==> src/rtl/audio_sample_feeder.sv <==
// UART-fed audio sample FIFO with a fixed-rate pacer and a prime/run playback gate.
// Define AUDIO_SAMPLE_FEEDER_PARITY_EN for 8E1 frames; default build receives 8N1.
module audio_sample_feeder #(
  parameter int BAUD_DIV   = 250,
  parameter int SAMPLE_DIV = 5669,
  parameter int FIFO_AW    = 6
) (
  input  logic               i_clk,
  input  logic               i_rst_n,
  input  logic               i_rx,
  output logic [7:0]         o_sample,
  output logic               o_sample_stb,
  output logic [FIFO_AW:0]   o_level,
  output logic               o_underrun,
  output logic               o_overrun,
  output logic               o_frame_err
);

  localparam int DEPTH = 2 ** FIFO_AW;
  localparam int BW    = $clog2(BAUD_DIV);
  localparam int SW    = $clog2(SAMPLE_DIV);
  localparam int LW    = FIFO_AW + 1;

  localparam logic [BW-1:0] BIT_LAST  = BW'(BAUD_DIV - 1);
  localparam logic [BW-1:0] HALF_LAST = BW'(BAUD_DIV / 2 - 1);
  localparam logic [SW-1:0] TICK_LAST = SW'(SAMPLE_DIV - 1);
  localparam logic [LW-1:0] LVL_FULL  = LW'(DEPTH);
  localparam logic [LW-1:0] LVL_PRIME = LW'(DEPTH / 2);

  localparam logic [2:0] RX_IDLE   = 3'd0;
  localparam logic [2:0] RX_START  = 3'd1;
  localparam logic [2:0] RX_DATA   = 3'd2;
  localparam logic [2:0] RX_STOP   = 3'd4;
`ifdef AUDIO_SAMPLE_FEEDER_PARITY_EN
  localparam logic [2:0] RX_PARITY = 3'd3;
  localparam logic [2:0] RX_POST   = RX_PARITY;
`else
  localparam logic [2:0] RX_POST   = RX_STOP;
`endif

  localparam logic [0:0] PC_PRIME = 1'b0;
  localparam logic [0:0] PC_RUN   = 1'b1;

  logic            rx_meta, rx_sync, rx_prev;
  logic            rx_fall;
  logic [2:0]      rx_state;
  logic [BW-1:0]   baud_cnt;
  logic [2:0]      bit_idx;
  logic [7:0]      rx_shift;
  logic            push_req;
  logic            bit_last;
  logic            bit_smp;
  logic            stop_ok;

  logic [7:0]         mem [DEPTH];
  logic [FIFO_AW-1:0] wr_ptr, rd_ptr;
  logic [SW-1:0]      pace_cnt;
  logic [0:0]         pace_state;
  logic               tick, pop, push_ok;

  assign rx_fall  = rx_prev & ~rx_sync;
  assign bit_last = (baud_cnt == BIT_LAST);
  assign bit_smp  = (rx_state == RX_DATA) && bit_last;

`ifdef AUDIO_SAMPLE_FEEDER_PARITY_EN
  logic par_err;
  assign stop_ok = rx_sync & ~par_err;
`else
  assign stop_ok = rx_sync;
`endif

  // Line synchronizer; rx_prev gives the falling-edge reference.
  always_ff @(posedge i_clk or negedge i_rst_n) begin
    if (!i_rst_n) begin
      rx_meta <= 1'b1;
      rx_sync <= 1'b1;
      rx_prev <= 1'b1;
    end else begin
      rx_meta <= i_rx;
      rx_sync <= rx_meta;
      rx_prev <= rx_sync;
    end
  end

  always_ff @(posedge i_clk or negedge i_rst_n) begin
    if (!i_rst_n) begin
      rx_state    <= RX_IDLE;
      baud_cnt    <= '0;
      bit_idx     <= '0;
      push_req    <= 1'b0;
      o_frame_err <= 1'b0;
`ifdef AUDIO_SAMPLE_FEEDER_PARITY_EN
      par_err     <= 1'b0;
`endif
    end else begin
      push_req    <= 1'b0;
      o_frame_err <= 1'b0;
      case (rx_state)
        RX_IDLE: begin
          if (rx_fall) begin
            rx_state <= RX_START;
            baud_cnt <= '0;
          end
        end
        RX_START: begin
          if (baud_cnt == HALF_LAST) begin
            baud_cnt <= '0;
            bit_idx  <= '0;
            rx_state <= rx_sync ? RX_IDLE : RX_DATA;
          end else begin
            baud_cnt <= baud_cnt + BW'(1);
          end
        end
        RX_DATA: begin
          if (bit_last) begin
            baud_cnt <= '0;
            bit_idx  <= bit_idx + 3'd1;
            if (bit_idx == 3'd7) rx_state <= RX_POST;
          end else begin
            baud_cnt <= baud_cnt + BW'(1);
          end
        end
`ifdef AUDIO_SAMPLE_FEEDER_PARITY_EN
        RX_PARITY: begin
          if (bit_last) begin
            baud_cnt <= '0;
            par_err  <= ^{rx_shift, rx_sync};
            rx_state <= RX_STOP;
          end else begin
            baud_cnt <= baud_cnt + BW'(1);
          end
        end
`endif
        RX_STOP: begin
          // Byte is pushed the cycle after a good stop sample.
          if (bit_last) begin
            baud_cnt <= '0;
            rx_state <= RX_IDLE;
            if (stop_ok) push_req <= 1'b1;
            else         o_frame_err <= 1'b1;
          end else begin
            baud_cnt <= baud_cnt + BW'(1);
          end
        end
        default: rx_state <= RX_IDLE;
      endcase
    end
  end

  always_ff @(posedge i_clk) begin
    if (bit_smp) rx_shift <= {rx_sync, rx_shift[7:1]};
  end

  assign tick    = (pace_cnt == TICK_LAST);
  assign pop     = (pace_state == PC_RUN) && tick && (o_level != '0);
  assign push_ok = push_req && ((o_level != LVL_FULL) || pop);

  always_ff @(posedge i_clk) begin
    if (push_ok) mem[wr_ptr] <= rx_shift;
  end

  // FIFO pointers/occupancy and the prime/run pacer.
  always_ff @(posedge i_clk or negedge i_rst_n) begin
    if (!i_rst_n) begin
      wr_ptr       <= '0;
      rd_ptr       <= '0;
      o_level      <= '0;
      pace_cnt     <= '0;
      pace_state   <= PC_PRIME;
      o_sample     <= 8'h80;
      o_sample_stb <= 1'b0;
      o_underrun   <= 1'b0;
      o_overrun    <= 1'b0;
    end else begin
      o_sample_stb <= 1'b0;
      o_underrun   <= 1'b0;
      o_overrun    <= push_req && !push_ok;
      pace_cnt     <= tick ? '0 : pace_cnt + SW'(1);
      if (push_ok) wr_ptr <= wr_ptr + FIFO_AW'(1);
      if (pop)     rd_ptr <= rd_ptr + FIFO_AW'(1);
      case ({push_ok, pop})
        2'b10:   o_level <= o_level + LW'(1);
        2'b01:   o_level <= o_level - LW'(1);
        default: o_level <= o_level;
      endcase
      if (pace_state == PC_PRIME) begin
        if (o_level >= LVL_PRIME) pace_state <= PC_RUN;
      end else if (tick) begin
        if (pop) begin
          o_sample     <= mem[rd_ptr];
          o_sample_stb <= 1'b1;
        end else begin
          o_underrun <= 1'b1;
          o_sample   <= 8'h80;
          pace_state <= PC_PRIME;
        end
      end
    end
  end

endmodule

==> config.mk <==
export PLATFORM = ihp-sg13g2
export DESIGN_NAME = audio_sample_feeder
export DESIGN_NICKNAME = d
export VERILOG_FILES = /design/src/rtl/audio_sample_feeder.sv
export SDC_FILE = /design/constraint.sdc
export NUM_CORES = 1
export LEC_CHECK = 0
export BUFFER_PORTS_ARGS = -buffer_cell sg13g2_buf_1
export CAP_MARGIN = 20
export CORE_ASPECT_RATIO = 1.1
export CORE_MARGIN = 35
export CORE_UTILIZATION = 30
export CTS_BUF_LIST = sg13g2_buf_8
export CTS_CLUSTER_DIAMETER = 200
export DETAILED_ROUTE_END_ITERATION = 6
export HOLD_SLACK_MARGIN = 0.15
export PLACE_DENSITY = 0.48
export SLEW_MARGIN = 30
export SYNTH_ARGS = -nofsm -noshare
export SYNTH_HDL_FRONTEND = slang
export SYNTH_SLANG_ARGS = --single-unit
==> constraint.sdc <==
create_clock -name i_clk -period 1.61 [get_ports i_clk]
set_clock_uncertainty 0.05 [all_clocks]
set_input_delay 0.0805 -clock i_clk [delete_from_list [all_inputs] [get_ports i_clk]]
set_output_delay 0.0805 -clock i_clk [all_outputs]
set_load 0.01 [all_outputs]
==> results of run 1 <==
## logic make-up after synthesis
group	Yosys count	share of synthesized area [%]
and+or+nand+nor	337	6.15
DFF	583	56.0
AOI/OAI and AO/OA	130	2.58
other	1	0.0142
muxes	669	28.3
xor gates and xnor gates	36	1.02
buffers and inverters	267	5.93
## power by group through the flow
| stage | clock network (W) | registers [W] | logic [W] |
|---|---|---|---|
| 2_1_floorplan | 0 | 0.0199 | 0.000269 |
| 3_3_place_gp | 0 | 0.0199 | 0.000266 |
| 3_5_place_dp | 0 | 0.0199 | 0.000273 |
| 4_1_cts | 0.00837 | 0.0197 | 0.000279 |
| 5_1_grt | 0.00889 | 0.0197 | 0.000345 |
| 6_report | 0.00820 | 0.0197 | 0.000298 |
## synth_stat cells (9+ instances only)
master,instances
a21oi_1,24
a221oi_1,11
a22oi_1,18
and2_1,20
buf_1,105
buf_2,35
buf_4,76
buf_8,29
dfrbpq_1,583
inv_1,21
mux2_1,553
mux4_1,116
nand2_1,74
nand2_2,18
nand2b_1,28
nand3_1,29
nand4_1,18
nor2_1,47
nor2_2,26
nor2b_1,14
nor3_1,17
o21ai_1,67
or2_1,12
xnor2_1,27
xor2_1,9
## metal layers
| metal | vias up | global-route usage (%) |
|---|---|---|
| Metal1 | 8835 | - |
| Metal2 | 7892 | 14.3 |
| Metal3 | 198 | 9.56 |
| Metal4 | 2 | 0.0835 |
| Metal5 | - | 0 |
## sequential cells by signal, summed over array words and instances, names as in the netlist, 3 cells and up
| name | cells |
|---|---|
| o_sample | 8 |
| wr_ptr | 6 |
| pace_cnt | 13 |
| bit_idx | 3 |
| mem | 512 |
| rx_shift | 8 |
| o_level | 7 |
| baud_cnt | 8 |
| rd_ptr | 6 |
| rx_state | 3 |
## how the worst max path moves through the flow
stage	start	endpoint	cells past startpoint
2_1_floorplan	pace_cnt[4]	mem[61][0]	11
3_3_place_gp	rd_ptr[0]	o_sample[0]	10
3_5_place_dp	rd_ptr[2]	o_sample[1]	10
4_1_cts	rd_ptr[0]	o_sample[0]	10
5_1_grt	rd_ptr[2]	o_sample[1]	10
6_report	pace_cnt[4]	mem[61][1]	9
## worst max-delay path, cell delays in order, from the launching register on
cell and delay [ns]:
dfrbpq_2 0.20, nor3_2 0.09, and4_1 0.21, nand3_1 0.11, buf_4 0.12, a21oi_2 0.15, buf_8 0.13, and2_2 0.13
buf_8 0.10, mux2_1 0.16
## placed cells by master (no fill, tap or decap), types with 12 or more instances in the layout
cell,n
dfrbpq_1,573
mux2_1,551
tiehi,520
buf_8,191
buf_1,191
mux4_1,116
nand2_1,67
o21ai_1,67
buf_2,63
nor2_1,43
buf_4,43
nor2_2,30
nand3_1,29
nand2b_1,27
xnor2_1,27
nand2_2,25
a21oi_1,23
inv_1,22
and2_1,19
nand4_1,18
a22oi_1,18
nor3_1,15
nor2b_1,13
or2_1,12
## layout make-up
type,count,area (um2),area share (%)
Multi-Input combinational cell,1172,19500,32.7
Tie cell,520,3770,6.33
Inverter,21,114,0.192
Clock inverter,1,5.44,0.00913
Timing Repair Buffer,405,5350,8.97
Clock buffer,97,2290,3.84
Sequential cell,583,28600,47.9
## what timing repair did
| item | 4_1_cts | 5_1_grt |
|---|---|---|
| hold buffers | 3 | 0 |
| endpoints found under the hold margin | 8 | 0 |
| setup endpoints to repair | 90 | 340 |
| resized for setup | 41 | 58 |
| cloned | 0 | 0 |
| setup buffers | 13 | 22 |
| pin swaps | 12 | 36 |
## through the flow
stage	util (%)	instance area [um2]
floorplan	-	54800
finish	35.5	59600
global placement	33.6	56300
global route	35.5	59600
detailed placement	33.6	56400
CTS	35.2	59100
==> out/metrics.yaml, run 1 <==
insertion_delay_ns: 0.40
r2r_start: "pace_cnt[4]"
gr-usage-all-layers_pct: 5.87
worstHoldStart: "rx_meta"
dp_hpwl_um: 78800
worstHoldPathType: "reg2reg"
layout-drive-gt1-share_pct: 14.4
grt_max_degree: 17
ys_warn_count: 1
vias_per_cell: 6.05
drv_slew: 0
final.setup.tns_ns: 0
cts_tree: "built"
dieWidth_um: 463
root_buffer: "buf_8"
violations: "fanout limit"
synth_area_leader_cell: "dfrbpq_1"
relSlewSlack_pct: 81.8
dpl_worst_slack_ns: -0.464
htree_levels: 4
finalNonFillerCells: 2799
hold_violations: 0
highest_layer: "Metal5"
fillers: 10300
drtIter0Drc: 661
peakVddDrop_v: 0.0112
min_path_cells: 0
wl_metal2_um: 57600
cts-buffers-inserted: 90
layout.nets: 2796
placedCellCount: 2666
regToRegSetupSlack_ns: 0.03
wl_per_cell_um: 38.0
place_congestion: 0.477
syn_area_per_cell_um2: 25.2
diodes: 0
hold_ws_ns: 0.148
outcome: "finished with violations"
swShare_pct: 14.3
setup_viol: 0
ant_nets: 0
taps: 0
totalWireLength_um: 106000
tightest_slew_ns: 0.457
yosys_register_bits: 583
die_h_um: 503
start_util_pct: 30.4
syn_area_mm2: 0.0510
rr_worst_depth: 9
min_period_ns: 1.58
coreArea_mm2: 0.168
via_count: 16900
portBuffers: 21
synth_cells: 2023
worstPathRequired_ns: 1.82
route.metal3.wl_um: 47100
areaGrowthSynthToFinish_pct: 16.8
cts_buffer_depth: 3
post-route-period-util_pct: 98.1
antenna_found_initial: 2
crit_type: "reg2reg"
setup_slack_ns: 0.0305
synthFlopType: "dfrbpq_1"
synth_area_leaders: "dfrbpq_1 56%, mux2_1 20%, mux4_1 8.7%"
grt_pass1_vias: 18500
power_density_mw_per_mm2: 473
pwr-share-seq_pct: 69.9
pin_count: 22
synth_seq_area_share_pct: 56.0
crit_path_max_fanout: 6
drc: 0
rows: 113
pwr-share-comb_pct: 1.1
r2r-end: "mem[61][1]"
yosysTopAreaCellShare_pct: 56.0
arrival_ns: 1.79
pwr-share-clk_pct: 29.1
first_pass_iters: 5
p_leak_nw: 7130
whs_endpoint: "rx_sync"
wl_metal4_um: 1680
overflow: 0
p_switching_w: 0.00403
cts_sinks: 583
fmax_ghz: 0.633
worstSetupEndpointType: "flop"
drv_fanout: 1
crit_path_start_kind: "flop"
synth_cell_types: 37
rsz0062_at_grt: "true"
grt_pass1_wl_um: 154000
internal_power_w: 0.0242
total_power_w: 0.0282
clkTransAtPathRegs_ns: 0.04
drv_cap: 0
die-area_mm2: 0.233
No activity file was read; power rests on OpenSTA's default activity.
==> run 2, diff against run 1 <==
- CORE_UTILIZATION: 30 -> 40
- PLACE_DENSITY: 0.48 -> 0.6
==> out/metrics.yaml, run 2 (synthesized netlist as in run 1, its figures left out) <==
cts_sinks: 583  # unchanged
root_buffer: "buf_8"  # unchanged
drc: 0  # unchanged
setup_viol: 0  # unchanged
ff_latch_area_mm2: 0.0286  # about the same
final_cell_area_mm2: 0.0588  # was 0.0596 mm2
reg_top3: "mem (512), pace_cnt (13)"  # unchanged
dp_hpwl_um: 72300  # was 78800 um
worstSetupEndpointType: "flop"  # unchanged
insertion_delay_ns: 0.39  # was 0.40 ns
final_cell_mix: "570 x dfrbpq_1, 552 x mux2_1, 520 x tiehi"  # was 573 x dfrbpq_1, 551 x mux2_1, 520 x tiehi
start_util_pct: 40.5  # was 30.4%
crit_path_start_kind: "flop"  # unchanged
registers.top_by_ff_count: "mem"  # unchanged
pwr-share-clk_pct: 28.9  # was 29.1%
p_leak_nw: 4570  # was 7130 nW
relSlewSlack_pct: 83.6  # was 81.8%
diodes: 0  # unchanged
worstPathRequired_ns: 1.82  # about the same
internal_power_w: 0.0242  # about the same
areaGrowthSynthToFinish_pct: 15.3  # was 16.8%
fin_util_pct: 46.7  # was 35.5%
final_common_cell: "dfrbpq_1"  # unchanged
swShare_pct: 14.1  # was 14.3%
dieWidth_um: 411  # was 463 um
rsz0062_at_grt: "true"  # unchanged
pwr-share-seq_pct: 70.1  # was 69.9%
arrival_ns: 1.80  # was 1.79 ns
grt_max_degree: 17  # unchanged
vias_per_cell: 6.12  # was 6.05
portBuffers: 21  # unchanged
drv_cap: 0  # unchanged
cts_buffer_depth: 3  # unchanged
crit_type: "reg2reg"  # unchanged
pwr-share-comb_pct: 1.0  # was 1.1%
first_pass_iters: 5  # unchanged
cts-buffers-inserted: 90  # unchanged
placedCellCount: 2657  # was 2666
gr-usage-all-layers_pct: 6.86  # was 5.87%
drv_slew: 0  # unchanged
peakVddDrop_v: 0.00665  # was 0.0112 V
cts_tree: "built"  # unchanged
hold_violations: 0  # unchanged
worstHoldPathType: "reg2reg"  # unchanged
ant_nets: 0  # unchanged
overflow: 0  # unchanged
grt_pass1_wl_um: 145000  # was 154000 um
coreArea_mm2: 0.126  # was 0.168 mm2
via_count: 17000  # was 16900
largest_reg_flops: 512  # unchanged
clkTransAtPathRegs_ns: 0.03  # was 0.04 ns
die_h_um: 445  # was 503 um
min_period_ns: 1.60  # was 1.58 ns
post-route-period-util_pct: 99.3  # was 98.1%
power_density_mw_per_mm2: 478  # was 473 mW/mm2
layout.nets: 2773  # was 2796
outcome: "finished with violations"  # unchanged
drv_fanout: 1  # unchanged
grt_pass1_vias: 18400  # was 18500
fillers: 6948  # was 10300
multiInputGateArea_mm2: 0.0195  # about the same
violations: "fanout limit"  # unchanged
totalWireLength_um: 97300  # was 106000 um
die-area_mm2: 0.183  # was 0.233 mm2
crit_path_max_fanout: 8  # was 6
antenna_found_initial: 1  # was 2
p_switching_w: 0.00396  # was 0.00403 W
layout-drive-gt1-share_pct: 13.3  # was 14.4%
finalNonFillerCells: 2776  # was 2799
pin_count: 22  # unchanged
place_congestion: 0.472  # was 0.477
placed_area_mm2: 0.0559  # was 0.0564 mm2
total_power_w: 0.0281  # was 0.0282 W
fmax_ghz: 0.626  # was 0.633 GHz
tightest_slew_ns: 0.412  # was 0.457 ns
drtIter0Drc: 797  # was 661
htree_levels: 4  # unchanged
wl_per_cell_um: 35.1  # was 38.0 um
rows: 98  # was 113
taps: 0  # unchanged
-- run 2: what timing repair did --
item                       CTS  global route
hold endpoints to repair    19             0
pin swaps                    6            19
hold buffers                 3             0
gates resized for setup     23            43
setup buffers                3            15
setup endpoints to repair   34           316
-- run 2: worst max-delay path, cell delays in order, from the launching register on --
cell,delay (ns)
dfrbpq_2,0.21
buf_1,0.16
buf_1,0.26
mux2_1,0.22
o21ai_1,0.13
or2_1,0.12
a21oi_1,0.07
o21ai_1,0.10
buf_2,0.09
o21ai_1,0.06
-- run 2: cell type report --
| class | instances | share of cell area (%) |
|---|---|---|
| clock inverters | 1 | 0.00925 |
| clock buffers | 97 | 3.89 |
| repair buffers | 382 | 7.83 |
| flip-flops and latches | 583 | 48.6 |
| tie cells | 520 | 6.41 |
| multi-input cells | 1172 | 33.1 |
| inverters | 21 | 0.200 |
-- run 2: routing by layer --
metal | up-vias | GRT usage [%] | wire length (um)
Metal1 | 8789 | - | -
Metal2 | 7992 | 16.8 | 52400
Metal3 | 216 | 11.1 | 43400
Metal4 | 4 | 0.0296 | 1480
Metal5 | - | 0 | 38
-- run 2: metrics by stage --
| step | worst slack [ns] | hold WS (ns) | setup TNS [ns] |
|---|---|---|---|
| after floorplan | 0.200 | 0.0813 | 0 |
| after global placement | -0.146 | 0.141 | -0.376 |
| after detailed placement | -0.225 | 0.139 | -0.692 |
| after CTS | -0.0132 | 0.153 | -0.0132 |
| after global routing | -0.0736 | 0.154 | -2.69 |
| final | 0.0120 | 0.152 | 0 |
-- run 2: final timing paths --
check,start,end,cells past startpoint,slack [ns]
min,rx_meta,rx_sync,0,0.15
max in group asynchronous,i_rst_n,baud_cnt[2],4,0.73
min in group asynchronous,i_rst_n,pace_cnt[7],2,0.31
max reg2reg,rd_ptr[0],o_sample[4],9,0.01
min reg2reg,rx_meta,rx_sync,0,0.15
max,rd_ptr[0],o_sample[4],9,0.01
-- run 2: power by group through the flow --
stage,Combinational (W),Sequential (W),Clock (W)
after floorplan,0.000269,0.0199,0
after detailed placement,0.000264,0.0199,0
after global placement,0.000259,0.0199,0
after CTS,0.000271,0.0197,0.00821
after global routing,0.000343,0.0197,0.00873
final,0.000294,0.0197,0.00812
==> run 3, diff against run 2 <==
- CTS_BUF_LIST: sg13g2_buf_8 -> unset
- GPL_ROUTABILITY_DRIVEN: unset -> 0
==> out/metrics.yaml, run 3 (synthesized netlist as in run 1, its figures left out) <==
critPathMaxStageDelay_ns: 0.40  # was 0.26 ns
totalWireLength_um: 97700  # was 97300 um
total_power_w: 0.0332  # was 0.0281 W
drv_fanout: 1  # unchanged
htree_levels: 4  # unchanged
via_count: 17000  # about the same
whs_endpoint: "rx_sync"  # unchanged
drc: 0  # unchanged
vias_per_cell: 6.11  # was 6.12
cts-buffers-inserted: 90  # unchanged
fmax_ghz: 0.617  # was 0.626 GHz
dp_hpwl_um: 72300  # unchanged
gr-usage-all-layers_pct: 6.91  # was 6.86%
worstPathRequired_ns: 1.76  # was 1.82 ns
worstSetupEndpointType: "flop"  # unchanged
overflow: 0  # unchanged
die_h_um: 445  # unchanged
min_period_ns: 1.62  # was 1.60 ns
layout-drive-gt1-share_pct: 13.0  # was 13.3%
dieWidth_um: 411  # unchanged
ant_nets: 0  # unchanged
worstHoldStart: "rx_meta"  # unchanged
die-area_mm2: 0.183  # unchanged
reg_top3: "mem (512), pace_cnt (13)"  # unchanged
crit_path_max_fanout: 8  # unchanged
rsz0062_at_grt: "true"  # unchanged
rr_worst_depth: 7  # was 9
final_common_cell: "dfrbpq_1"  # unchanged
drv_cap: 0  # unchanged
power_density_mw_per_mm2: 545  # was 478 mW/mm2
worst_path_max_delay_cell: "a221oi_1"  # was buf_1
grt_pass1_vias: 18400  # about the same
post-route-period-util_pct: 101  # was 99.3%
grt.busiest_layer: "Metal2"  # unchanged
clkTransAtPathRegs_ns: 0.03  # about the same
startpoint: "rd_ptr[2]"  # was rd_ptr[0]
crit_type: "reg2reg"  # unchanged
registers.top_by_ff_count: "mem"  # unchanged
arrival_ns: 1.77  # was 1.80 ns
pin_count: 22  # unchanged
setup_viol: 1  # was 0
crit_family: "compound AO/OA/AOI/OAI gates"  # was buffers and inverters
antenna_found_initial: 1  # unchanged
r2r-end: "o_sample[4]"  # unchanged
areaGrowthSynthToFinish_pct: 19.5  # was 15.3%
hold_violations: 0  # unchanged
use_metal4_pct: 0.0638  # was 0.0296%
drv_slew: 0  # unchanged
final_cell_mix: "578 x dfrbpq_1, 552 x mux2_1, 520 x tiehi"  # was 570 x dfrbpq_1, 552 x mux2_1, 520 x tiehi
hold_ws_ns: 0.148  # was 0.152 ns
coreArea_mm2: 0.126  # unchanged
rows: 98  # unchanged
grt_pass1_wl_um: 145000  # about the same
metal2_usage_pct: 16.9  # was 16.8%
cts_sinks: 583  # unchanged
layout.nets: 2774  # was 2773
regToRegSetupSlack_ns: -0.01  # was 0.01 ns
crit_path_start_kind: "flop"  # unchanged
p_leak_nw: 4520  # was 4570 nW
min_path_cells: 0  # unchanged
largest_reg_flops: 512  # unchanged
violations: "fanout limit, setup timing"  # was fanout limit
peakVddDrop_v: 0.00692  # was 0.00665 V
r2r_start: "rd_ptr[2]"  # was rd_ptr[0]
drtIter0Drc: 887  # was 797
start_util_pct: 40.5  # unchanged
portBuffers: 21  # unchanged
relSlewSlack_pct: 81.6  # was 83.6%
grt_max_degree: 17  # unchanged
cts_buffer_depth: 3  # unchanged
tightest_slew_ns: 0.462  # was 0.412 ns
path_buf_inv: 3  # unchanged
root_buffer: "buf_16"  # was buf_8
first_pass_iters: 4  # was 5
wl_per_cell_um: 35.2  # was 35.1 um
insertion_delay_ns: 0.35  # was 0.39 ns
use_metal3_pct: 11.2  # was 11.1%
cts_tree: "built"  # unchanged
outcome: "finished with violations"  # unchanged
setup_slack_ns: -0.00958  # was 0.0120 ns
worstPathCellList: "buf_8, buf_4, buf_2, mux4_1, mux2_1, a221oi_1, o21ai_1"  # was buf_1, buf_1, mux2_1, o21ai_1, or2_1, a21oi_1, o21ai_1, buf_2, o21ai_1
worstHoldPathType: "reg2reg"  # unchanged
taps: 0  # unchanged
diodes: 0  # unchanged
[run 3: cell type report]
cell class,count,area [um2]
Clock inverter,1,5.44
Timing Repair Buffer,383,4640
Fill cell,6745,65100
Clock buffer,97,4400
Tie cell,520,3770
Multi-Input combinational cell,1172,19500
Sequential cell,583,28600
Inverter,21,116
[run 3: metal layers]
metal   vias up  wire, um
Metal5        -         0
Metal2     7958     52700
Metal1     8789         -
Metal4        0      1520
Metal3      211     43500
[run 3: what timing repair did]
item,CTS,global route
setup endpoints to repair,25,364
hold buffers,3,0
setup buffers,4,16
resized for setup,23,36
hold endpoints to repair,19,0
pin swaps,7,34
[run 3: power breakdown]
group,internal (W),switching (W),total (W)
combinational,0.0000665,0.000228,0.000295
clock,0.00874,0.00444,0.0132
sequential,0.0197,0.0000449,0.0197
total,0.0285,0.00471,0.0332
[run 3: worst max-delay path by stage]
stage / endpoint / depth (start not counted)
6_report: o_sample[4] / 7
5_1_grt: o_sample[4] / 8
4_1_cts: o_sample[4] / 8
3_5_place_dp: o_sample[4] / 8
3_3_place_gp: o_sample[4] / 8
2_1_floorplan: mem[61][0] / 11
[run 3: through the flow]
step           std cells   TNS, ns  instance area, um2  util, %  setup slack, ns
2_1_floorplan       2542         0               54800        -            0.200
3_3_place_gp        2657    -0.376               55900     44.4           -0.146
3_5_place_dp        2657    -0.692               55900     44.4           -0.225
4_1_cts             2761  -0.00732               60600     48.1         -0.00732
5_1_grt             2777     -1.82               61000     48.4          -0.0713
6_report            2777  -0.00958               61000     48.4         -0.00958
